### src/rtl/hazard_ctrl.sv
// Issue-stage hazard control: per-register pending-result scoreboard, stall/flush generation
// for the ISSUE->EXECUTE register, and a saturating stall-cycle counter.
module hazard_ctrl #(
    parameter int unsigned NUM_REGS = 16,
    parameter int unsigned LAT_W    = 2,
    parameter int unsigned PERF_W   = 32
) (
    input  logic                        clk,
    input  logic                        rst,
    input  logic                        iss_valid,
    input  logic [$clog2(NUM_REGS)-1:0] iss_rs1_addr,
    input  logic [$clog2(NUM_REGS)-1:0] iss_rs2_addr,
    input  logic                        iss_use_rs1,
    input  logic                        iss_use_rs2,
    input  logic [$clog2(NUM_REGS)-1:0] iss_rd_addr,
    input  logic                        iss_we,
    input  logic [LAT_W-1:0]            iss_lat,
    input  logic                        ex_busy,
    input  logic                        redirect,
    output logic                        stall,
    output logic                        flush,
    output logic [NUM_REGS-1:0]         sb_pending,
    output logic [PERF_W-1:0]           stall_cycles
);

    localparam int unsigned AW = $clog2(NUM_REGS);

    logic [LAT_W-1:0]  cnt_q [NUM_REGS];
    logic [LAT_W-1:0]  cnt_d [NUM_REGS];
    logic [PERF_W-1:0] stall_cycles_q, stall_cycles_d;

    logic raw1, raw2, waw, hazard, fire;

    // Register 0 is hardwired zero, so its address never creates a dependency.
    always_comb begin
        raw1   = iss_use_rs1 && (iss_rs1_addr != AW'(0)) && (cnt_q[iss_rs1_addr] != '0);
        raw2   = iss_use_rs2 && (iss_rs2_addr != AW'(0)) && (cnt_q[iss_rs2_addr] != '0);
        waw    = iss_we && (iss_rd_addr != AW'(0)) && (cnt_q[iss_rd_addr] != '0);
        hazard = iss_valid && (raw1 || raw2 || waw);
    end

    // Redirect wins over every stall source; both controls are quiet during reset.
    always_comb begin
        flush = !rst && redirect;
        stall = !rst && !redirect && (ex_busy || hazard);
    end

    // Single-cycle results are covered by forwarding and are never recorded.
    always_comb begin
        fire = iss_valid && !stall && !redirect && iss_we &&
               (iss_rd_addr != AW'(0)) && (iss_lat != '0);
    end

    always_comb begin
        for (int r = 0; r < NUM_REGS; r++) begin
            cnt_d[r] = cnt_q[r];
            if (!ex_busy && (cnt_q[r] != '0)) begin
                cnt_d[r] = cnt_q[r] - LAT_W'(1);
            end
        end
        if (fire) begin
            cnt_d[iss_rd_addr] = iss_lat;
        end
        cnt_d[0] = '0;
    end

    always_comb begin
        stall_cycles_d = stall_cycles_q;
        if (stall && (stall_cycles_q != {PERF_W{1'b1}})) begin
            stall_cycles_d = stall_cycles_q + PERF_W'(1);
        end
    end

    always_ff @(posedge clk) begin
        if (rst) begin
            for (int r = 0; r < NUM_REGS; r++) begin
                cnt_q[r] <= '0;
            end
            stall_cycles_q <= '0;
        end else begin
            for (int r = 0; r < NUM_REGS; r++) begin
                cnt_q[r] <= cnt_d[r];
            end
            stall_cycles_q <= stall_cycles_d;
        end
    end

    always_comb begin
        for (int r = 0; r < NUM_REGS; r++) begin
            sb_pending[r] = (cnt_q[r] != '0);
        end
    end

    assign stall_cycles = stall_cycles_q;

endmodule

### config.mk
export PLATFORM = ihp-sg13g2
export DESIGN_NAME = hazard_ctrl
export DESIGN_NICKNAME = d
export VERILOG_FILES = /design/src/rtl/hazard_ctrl.sv
export SDC_FILE = /design/constraint.sdc
export NUM_CORES = 1
export LEC_CHECK = 0
export ABC_AREA = 1
export BUFFER_PORTS_ARGS = -buffer_cell sg13g2_buf_2
export CAP_MARGIN = 20
export CORE_AREA = 20 20 167 170
export DETAILED_ROUTE_END_ITERATION = 16
export DIE_AREA = 0 0 187 190
export PLACE_DENSITY = 0.59
export REMOVE_ABC_BUFFERS = 1
export SYNTH_ARGS = -nofsm -noshare
export SYNTH_HDL_FRONTEND = slang
export SYNTH_SLANG_ARGS = --single-unit
### constraint.sdc
create_clock -name clk -period 4 [get_ports clk]
set_clock_uncertainty 0.1 [all_clocks]
set_input_delay 0.4 -clock clk [delete_from_list [all_inputs] [get_ports clk]]
set_output_delay 0.4 -clock clk [all_outputs]
set_load 0.05 [all_outputs]
; ---- Word-level counts from Yosys, hierarchy flattened
; Memories as Yosys holds them, arrays and structs flattened.
; Index checks and enable logic that the tools add are counted.
[totals]
input_bits = 22
elab_cells = 141
mem_bits_rw = 32
regBits = 32
out_inout_bits = 50
memories = 1
[op_classes]
n_lt_le_gt_ge = 2
addsub = 17
n_reduce_logical = 63
mux = 39
n_eq_ne = 1
bitwise = 17
[memory_table]
columns = memory, depth, word_bits, rd, rd_ports_with_merged_regs, wr, line
row1 = cnt_q, 16, 2, 19, 0, 16, 28  ; logic [LAT_W-1:0] cnt_q [NUM_REGS];
[ops]
columns = cell, n
row1 = $mux W2, 33
row2 = $reduce_bool A2 Y1, 20
row3 = $logic_and A1 B1 Y1, 33
row4 = $add A32 B1 Y32 const B, 1
row5 = $bwmux W32, 1
row6 = $ne A32 B32 Y1 const B, 1
row7 = $sub A2 B1 Y2 const B, 16
row8 = $mux W30, 1
row9 = $or A1 B1 Y1, 16
row10 = $reduce_bool A4 Y1, 3
row11 = $demux W2 S4, 1
row12 = $ge A5 B5 Y1 const B, 1
row13 = $lt A5 B1 Y1 const B, 1
row14 = $not A4 Y5, 1
row15 = $logic_not A1 Y1, 4
row16 = $logic_or A1 B1 Y1, 3
row17 = $mux W1, 3

; ---- Longest topological paths before layout
; Gate-level depths: netlist (run 1).
[depth]
ltp_word = 16
mapped_depth = 19
depth_no_buf = 17

; ---- Worst setup path after synthesis (run 1)
; No wires, ideal clock.
[synth_path]
path_kind = register to register
from = register stall_cycles_q[1] (netlist: stall_cycles[1])
to = register stall_cycles_q[24] (netlist: stall_cycles[24])
period_less_slack_ns = 2.318
arrival_time_ns = 2.096
path_stages_with_launch = 17
t_required_ns = 3.777
slack_ns = 1.682
cell_sequence = dfrbpq_1 -> nand2_2 -> nor3_2 -> nand4_1 -> nor3_2 -> nand4_1 -> nor3_2 -> nand3_1 -> nor3_2 -> nand3_1 -> nor3_2 -> nand3_1 -> buf_4 -> buf_16 -> buf_16 -> nand3_1 -> a21oi_2
[synth_via]
elab_chain_len = 2
[synth_rtl]
columns = element, line
row1 = "start, declared", 30  ; logic [PERF_W-1:0] stall_cycles_q, stall_cycles_d;
row2 = "start signal, assigned", 84  ; stall_cycles_q <= stall_cycles_d;
row3 = "parallel branches: the longest is 2 deep, another holds $add A32 B1 Y32", n/a
; Several ways; the timed one is not identified.
; A chain may end at the register's enable or synchronous reset.

; ---- Worst setup path after layout (run 1)
[layout_path]
from = register stall_cycles_q[1] (netlist: stall_cycles[1])
to = register stall_cycles_q[1] (netlist: stall_cycles[1])
; The elaborated chain is that of the path after synthesis.

==> impl.org, run 1 <==
** Clocking
- After clock tree synthesis, the repair step resized 0 gates.
- TritonCTS clock tree :: built
- Root buffer selected by CTS :: buf_8
- Clock latency reported for the late side of the worst-skew pair :: 0.29 ns
- Post-CTS clock slew at the launch and capture registers of the worst setup and hold paths :: 0.03 ns
- # hold bufs at CTS :: 0
- TritonCTS created 17 clock buffers.
- Counting along the longest clock path gives a buffer depth of 2.
- Counting every sink on the clock net gives 62.
- Total setup buffers inserted after CTS :: 0
- The H-tree was split into 4 levels.

** Power
- Portion of total power attributed to the clock network :: 0.470
- Relative contribution of sequential cells to total power :: 0.482
- Total power density per cell area :: 192 mW/mm2
- Static Leak :: 777 nW
- Of the total power, combinational logic draws 0.048.
- Across the VDD grid, the largest voltage drop is 2.41 mV.
- Fraction of power spent switching nets :: 0.165
- Switch Pwr :: 0.000289 W
- Internal power comes to 0.00147 W.

** Timing
- Across all setup checks in the final design, the least slack found is 1.15 ns.
- Dividing the final minimum period by the clock period gives 0.712.
- Headroom to the max-slew limit :: 0.864
- Number of max-slew violations in the final report :: 0
- Total negative slack :: 0 ns
- Pins over their fanout limit :: 1
- Setup repair after global routing missed its margin :: false
- Worst-margin pin slew :: 0.342 ns
- The number of failing hold endpoints at the final stage was 0.
- Setup violations remaining at the end of the flow were counted as 0.
- Based on the critical path, the design can be clocked at up to 351 MHz.
- Post-layout min period :: 2.85 ns

** Routing
- In the detailed route, the total length drawn on Metal4 is 430 um.
- Wirelength, routed :: 16.0 mm
- Amount of wire on Metal3 after detailed routing :: 6.75 mm
- After detailed routing, the number of remaining DRC violations is 0.
- After detailed routing, the average wire length per cell comes to 22.1 um.
- Metal2 routed wirelength after detailed routing :: 8.80 mm
- Final ANT Viol Nets :: 0
- DR pass1 iterations :: 4
- Via density :: 5.52
- The detailed router finished its first iteration with 197 violations.
- The detailed router placed 3,999 vias in this run.

** Die
- The core region is 0.0210 mm2.
- During tapcell insertion the tool placed 0 well taps.
- Die boundary width :: 187 um
- Number of top-level design ports :: 72
- Die height :: 190 um
- The floorplan has 38 rows.
- The initial utilization of the core area, before any placement, comes to 0.353.
- The floorplan step defined a die boundary enclosing 0.0355 mm2.

** Worst setup path
- Critical path cell sequence :: nand2_2, nor3_2, nand4_1, nor3_2, nand4_1, nor3_2, nand3_1, nor3_2, nand3_1, nor3_2, nand3_1, buf_1, buf_1, buf_1, nand2_2, nand2_1, a21oi_1
- STA classifies the critical path endpoint as a flip-flop.
- For the worst setup path, the data arrival time is 2.91 ns.
- The cell that appears most often on the critical path is nor3_2.
- Required @ worst endpoint :: 4.06 ns
- Of all nets on the critical path, the largest fanout is 8.
- The critical path is of the reg2reg type.
- Largest stage delay, worst path :: 0.26 ns
- Kind of cell adding the most delay to the critical path :: simple AND/OR/NAND/NOR gates
- Launching element of the worst setup path :: stall_cycles[1]
- Cell with the largest stage delay on the worst path :: nand3_1
- The worst setup path is launched from a flip-flop.
- Crit path buffers/inverters :: 3
- Worst r2r src :: stall_cycles[1]

** Global routing
- Entering global routing, the biggest net connects 17 pins.
- For this run, the total global-route usage over all layers was measured as 0.0621.
- Via count of the first global-routing pass :: 4,026
- Summed over all layers, the global routing overflow is 0.
- The number of antenna violations at the first check in global routing is 0.
- The first global-routing pass estimated 25.5 mm of wire.

** Finish
- Area Growth Syn to Fin :: 23.1%
- The number of antenna diodes in the final layout is 0.
- In the final layout, the share of cells above drive strength 1 is 0.163.
- The filler cells instantiated in the layout total 1,360.
- At the end of the flow the core is filled with cells to 0.434.
- Number of nets at the end of the flow :: 747

** Logic synthesis
- Library cells used by synthesis :: 32
- By area the synthesized netlist is led by dfrbpq_1 (41%), nand2_1 (9.7%), nand3_1 (7.0%).
- Flip-flop and latch count after synthesis :: 62
- Top-count cell post-synth :: nand2_1
- Of the total synthesized cell area, the portion taken by XOR and XNOR cells is 0.0137.
- dfrbpq_1 takes more of the synthesized area than any other cell.
- Area share of the leading cell type in the synthesized netlist :: 0.409
- Simple-gate area share of the yosys netlist :: 0.342
- Area of the mapped netlist :: 0.00742 mm2
- For this run, the leading register cell type out of synthesis is dfrbpq_1.
- The area fraction in compound gates after synthesis came to 0.136.
- Cell count after synthesis :: 574
- Sequential element share of the synthesized area :: 0.409
- The average instance in the mapped netlist occupies 12.9 um2.
- Synth warnings :: 1
- Multiplexer share of the synthesized area :: 0
- Most frequent cells after synthesis :: nand2_1 (99), nor2_1 (68), inv_1 (66)
- By area, the combinational part of the netlist is dominated by simple AND/OR/NAND/NOR gates.

** Status
- The run finished, with violations left.
- The final reports fail on fanout limit.

** Min path
- Hold path start :: stall_cycles[3]
- Path type of the worst min-delay path :: reg2reg

** Placed design
- Final HPWL DP :: 13.0 mm
- Timing analysis after detailed placement gives a worst setup slack of 1.16 ns.
- The congestion estimate from routability-driven global placement came to 0.495.
- Input and output buffers added on the ports amount to 70.

** Run
- The tool flagged a number of max-cap violations equal to 0.
-- power groups by stage --
| stage | Combinational [W] | Sequential [W] | Clock, W |
|---|---|---|---|
| global placement | 0.0000828 | 0.000853 | 0 |
| global route | 0.0000957 | 0.000846 | 0.000866 |
| detailed placement | 0.0000841 | 0.000853 | 0 |
| finish | 0.0000852 | 0.000846 | 0.000825 |
| CTS | 0.0000844 | 0.000846 | 0.000840 |
| floorplan | 0.0000448 | 0.000857 | 0 |
-- kinds of logic (layout without fill, tap and decap cells) --
kind of cell,Yosys count,after routing
buffers and inverters,96,186
XOR/XNOR,7,7
AO/OA/AOI/OAI,105,105
AND/OR/NAND/NOR,302,302
flip-flops,62,62
other,2,63
-- through the flow --
| stage | std cells | power [W] | area [um2] | hold slack [ns] |
|---|---|---|---|---|
| floorplan | 608 | 0.000901 | 7540 | 0.177 |
| global placement | 706 | 0.000936 | 8370 | 0.197 |
| detailed placement | 706 | 0.000937 | 8370 | 0.198 |
| CTS | 725 | 0.00177 | 9130 | 0.207 |
| global route | 725 | 0.00181 | 9130 | 0.213 |
| finish | 725 | 0.00176 | 9130 | 0.201 |
-- worst register-to-register path, delay by kind of cell (launching register included) --
| family | cells | stage delay (ns) |
|---|---|---|
| AOI/OAI and AO/OA | 1 | 0.08 |
| buffers and inverters | 3 | 0.49 |
| DFF | 1 | 0.20 |
| and+or+nand+nor | 13 | 1.84 |
-- path summary, 6_finish.rpt --
check / slack, ns / cells after the start / to
worst min-delay path: 0.20 / 2 / stall_cycles[3]
worst max register to register: 1.15 / 17 / stall_cycles[1]
worst min register to register: 0.20 / 2 / stall_cycles[3]
worst max-delay path: 1.15 / 17 / stall_cycles[1]
-- registers in the layout, indices dropped and copies added (netlist names) --
signal,cells
cnt_q,30
stall_cycles,32
-- metal layers --
metal   track usage  part of all wire  vias up
Metal1            -                 -     2145
Metal3       0.0975              0.42       94
Metal4     0.000372             0.027        0
Metal2        0.156              0.55     1760
Metal5            0                 0        -
-- cell usage in the layout, fill, tap and decap left out --
master    netlist  final
nand2_1        99     99
buf_2           4     70
nor2_1         68     68
inv_1          66     68
dfrbpq_1       62     62
tiehi           1     62
nand3_1        57     57
o21ai_1        48     48
a21oi_1        38     38
buf_1          17     28
nor2b_1        25     25
buf_16          2     16
nand2_2        15     15
a22oi_1        13     13
nand2b_1       10     10
nor3_1         10     10
nor3_2          7      7
nand4_1         6      6
xnor2_1         5      5
a21oi_2         5      5
and2_1          2      2
xor2_1          2      2
a221oi_1        1      1
nand3b_1        1      1
inv_4           1      1
inv_2           1      1
inv_8           1      1
nor2_2          1      1
and3_1          1      1
tielo           1      1
buf_8           2      1
-- layout make-up --
cell class,instances,area (um2),area share
Multi-Input combinational cell,414,3650,0.399
Tie cell,63,457,0.0501
Inverter,69,396,0.0433
Clock inverter,2,10.9,0.00119
Clock buffer,17,749,0.0820
Timing Repair Buffer,98,838,0.0918
Sequential cell,62,3040,0.333
(Power assumes the default switching activity.)
==> inputs of run 2 (changes only) <==
Clock period 4 ns to 2.9 ns, I/O delays scaled along.
==> run 2 against run 1 <==
Compared with the run above:
- the flow still finishes with violations (fanout limit)
- die area did not move
- worst setup slack lost 0.86 ns
- fmax increased by 9.3%
- critical path depth unchanged
- clock power up 39%
- final cell count grew 0.55%
- wire length grew 4.8%
- design area rose by 0.42%
- power grew 38%
- global-route usage up 0.21 points
==> impl.org, run 2 (synthesis gave the netlist of run 1 again) <==
** Worst setup path
- The worst setup path is of the reg2reg kind.
- Largest stage delay, worst path :: 0.23 ns (-0.03 ns)
- The critical path data required time was 2.97 ns (-1.09 ns).
- The highest net fanout along the worst path is 8 (unchanged).
- Cell with the largest stage delay on the worst path :: nand4_1
- The cell that appears most often on the critical path is nor3_2.
- Startpoint types :: flip-flop
- Crit path buffers/inverters :: 2 (-1)
- Walking the worst path, the cells encountered are nand2_2, nor3_2, nand4_1, nor3_2, nand4_1, nor3_2, nand3_1, nor3_2, nand3_1, nor3_2, nand3_1, buf_4, buf_1, nand2_1, nand2_1, nand2_1, nor2_1.
- Critical Path End Type :: flip-flop
- Arrival time of the worst setup path :: 2.67 ns (-0.24 ns)
- R2R cell count :: 17 (unchanged)
- In this design, the largest share of critical-path delay is due to simple AND/OR/NAND/NOR gates.
- Total stage count of the critical path :: 17 (unchanged)

** Placed design
- Final estimated routing congestion in global placement :: 0.478 (-3.3%)
- Final HPWL DP :: 13.4 mm (+3.2%)
- Post-Place Worst Slack :: 0.299 ns (-0.862 ns)
- Post-placement cell count :: 709 (+0.42%)
- The instance area at placement was 0.00840 mm2 (+0.28%).
- The number of buffers added on ports is 70 (unchanged).

** Timing
- Worst-margin pin slew :: 0.380 ns (+0.0378 ns)
- The number of failing hold endpoints at the final stage came to 0 (unchanged).
- The final setup slack of the worst path was 0.296 ns (-0.857 ns).
- Number of max-slew violations in the final report :: 0 (unchanged)
- The fraction of the cycle the final worst path needs came to 0.898 (+0.186).
- Upper clock frequency limit :: 384 MHz (+9.3%)
- Setup repair after global routing missed its margin :: false
- Total negative slack :: 0 ns (unchanged)
- The max-fanout violation count is 1 (unchanged).
- The headroom to the max-slew limit was 0.849 (-0.0151).
- Post-layout min period :: 2.60 ns (-0.243 ns)
- Final setup violation count :: 0 (unchanged)

** Global routing
- The number of global-route vias before repair is 4,035 (+0.22%).
- The overall global routing resource usage was 0.0642 (+0.00208).
- The global-route wire length before repair was 26.2 mm (+2.6%).
- The remaining global-route overflow is 0 (unchanged).
- The number of antenna violations at the first check in global routing came to 0 (unchanged).
- The largest net degree at the start of global routing came to 17 (unchanged).

** Die
- The number of well taps was 0 (unchanged).
- Die boundary width :: 187 um (unchanged)
- The number of primary I/O pins is 72 (unchanged).
- Placeable Area :: 0.0210 mm2 (unchanged)
- The effective utilization at floorplan came to 0.353 (unchanged).
- Die height :: 190 um (unchanged)
- Total number of placement rows :: 38 (unchanged)
- Die Outline Area :: 0.0355 mm2 (unchanged)

** Power
- The power density relative to cell area came to 265 mW/mm2 (+38%).
- Max VDD drop :: 3.57 mV (+48%)
- The static leakage was 777 nW (about the same).

** Routing
- The average wire per standard cell is 23.0 um (+4.2%).
- The first-iteration detailed-routing DRC count came to 168 (-15%).
- The post-detailed-routing wire length was 16.8 mm (+4.8%).
- The number of nets with antenna violations after detailed routing came to 0 (unchanged).
- Via density :: 5.61 (+1.8%)
- Remaining DRCs :: 0 (unchanged)
- The via total after detailed routing is 4,093 (+2.4%).
- DR pass1 iterations :: 4 (unchanged)

** Finish
- The library cell used most frequently in the layout, excluding fill and tap cells, is nand2_1.
- Post-route cell area :: 0.00917 mm2 (+0.42%)
- Area Growth Syn to Fin :: 23.6%
- Most frequent cells in the layout :: nand2_1 (99), buf_2 (71), nor2_1 (68), inv_1 (68)
- Fraction of layout cells with a size suffix above 1 :: 0.165 (+0.00185)
- Number of nets at the end of the flow :: 751 (+0.54%)
- Max reg flops :: 32 (unchanged)
- Antenna diodes :: 0 (unchanged)
- Utilization of the core after routing :: 0.436 (+0.00181)
- The filler cell count in the final layout was 1,354 (-0.44%).
- The count of placed standard cells in the final layout, fillers left out was 729 (+0.55%).

** Clocking
- TritonCTS clock tree :: built
- Post-CTS clock slew at the launch and capture registers of the worst setup and hold paths :: 0.03 ns (about the same)
- # hold bufs at CTS :: 0 (unchanged)
- Number of H-tree levels :: 4 (unchanged)
- The total of cells resized after clock tree synthesis is 0 (unchanged).
- The clock insertion delay at the later pin of the skew report came to 0.29 ns (about the same).
- Number of clock sinks :: 62 (unchanged)
- The cell sitting at the root of the clock tree is a buf_8.
- CTS max path bufs :: 2 (unchanged)
- The clock buffer count from CTS was 17 (unchanged).

** Run
- The number of maximum-capacitance constraint violations is 0 (unchanged).

** Min path
- In this run the worst hold path is classified as in2reg.
- The number of cells on the worst hold path is 3 (+1).

** Status
- The run finished, with violations left.
- The final reports fail on fanout limit.
## run 2: cell types whose count changed in the layout (fill, tap and decap cells not counted), sizes merged
cell	previous run	this run
buf	115	119
## run 2: timing repair
action,CTS,global route
setup endpoints to repair,0,1
setup buffers,0,1
endpoints found under the hold margin,0,0
## run 2: worst paths after layout
kind                                         to  slack [ns]       startpoint
worst min register to register  stall_cycles[6]        0.21  stall_cycles[6]
worst max-delay path            stall_cycles[9]        0.30  stall_cycles[1]
worst max register to register  stall_cycles[9]        0.30  stall_cycles[1]
worst min-delay path                cnt_q[3][0]        0.14       iss_lat[0]
## run 2: worst min-delay path, cell delays in order
cell	delay [ns]
buf_2	0.09
nor2_1	0.07
nor2_1	0.04
## run 2: metrics by stage
stage / total power, W / hold WS [ns]
2_1_floorplan: 0.00124 / 0.177
3_3_place_gp: 0.00129 / 0.199
3_5_place_dp: 0.00129 / 0.206
4_1_cts: 0.00245 / 0.129
5_1_grt: 0.00250 / 0.149
6_report: 0.00243 / 0.138
## run 2: where the power goes
| part | internal [W] | switching, W | total (W) |
|---|---|---|---|
| clock network | 0.000826 | 0.000319 | 0.00115 |
| logic | 0.0000328 | 0.0000865 | 0.000119 |
| registers | 0.00116 | 0.00000258 | 0.00117 |
| total | 0.00202 | 0.000408 | 0.00243 |
## run 2: layer usage
metal / global-route usage / routed length, um
Metal2: 0.164 / 9060
Metal3: 0.0983 / 7130
Metal4: 0.000993 / 537
Metal5: 0 / 26
## run 2: layout make-up
| class | count | area, um2 | area share |
|---|---|---|---|
| clock inverters | 2 | 10.9 | 0.00119 |
| inverters | 69 | 396 | 0.0431 |
| flip-flops and latches | 62 | 3040 | 0.331 |
| tie cells | 63 | 457 | 0.0499 |
| multi-input cells | 414 | 3650 | 0.397 |
| clock buffers | 17 | 749 | 0.0817 |
| repair buffers | 102 | 876 | 0.0955 |
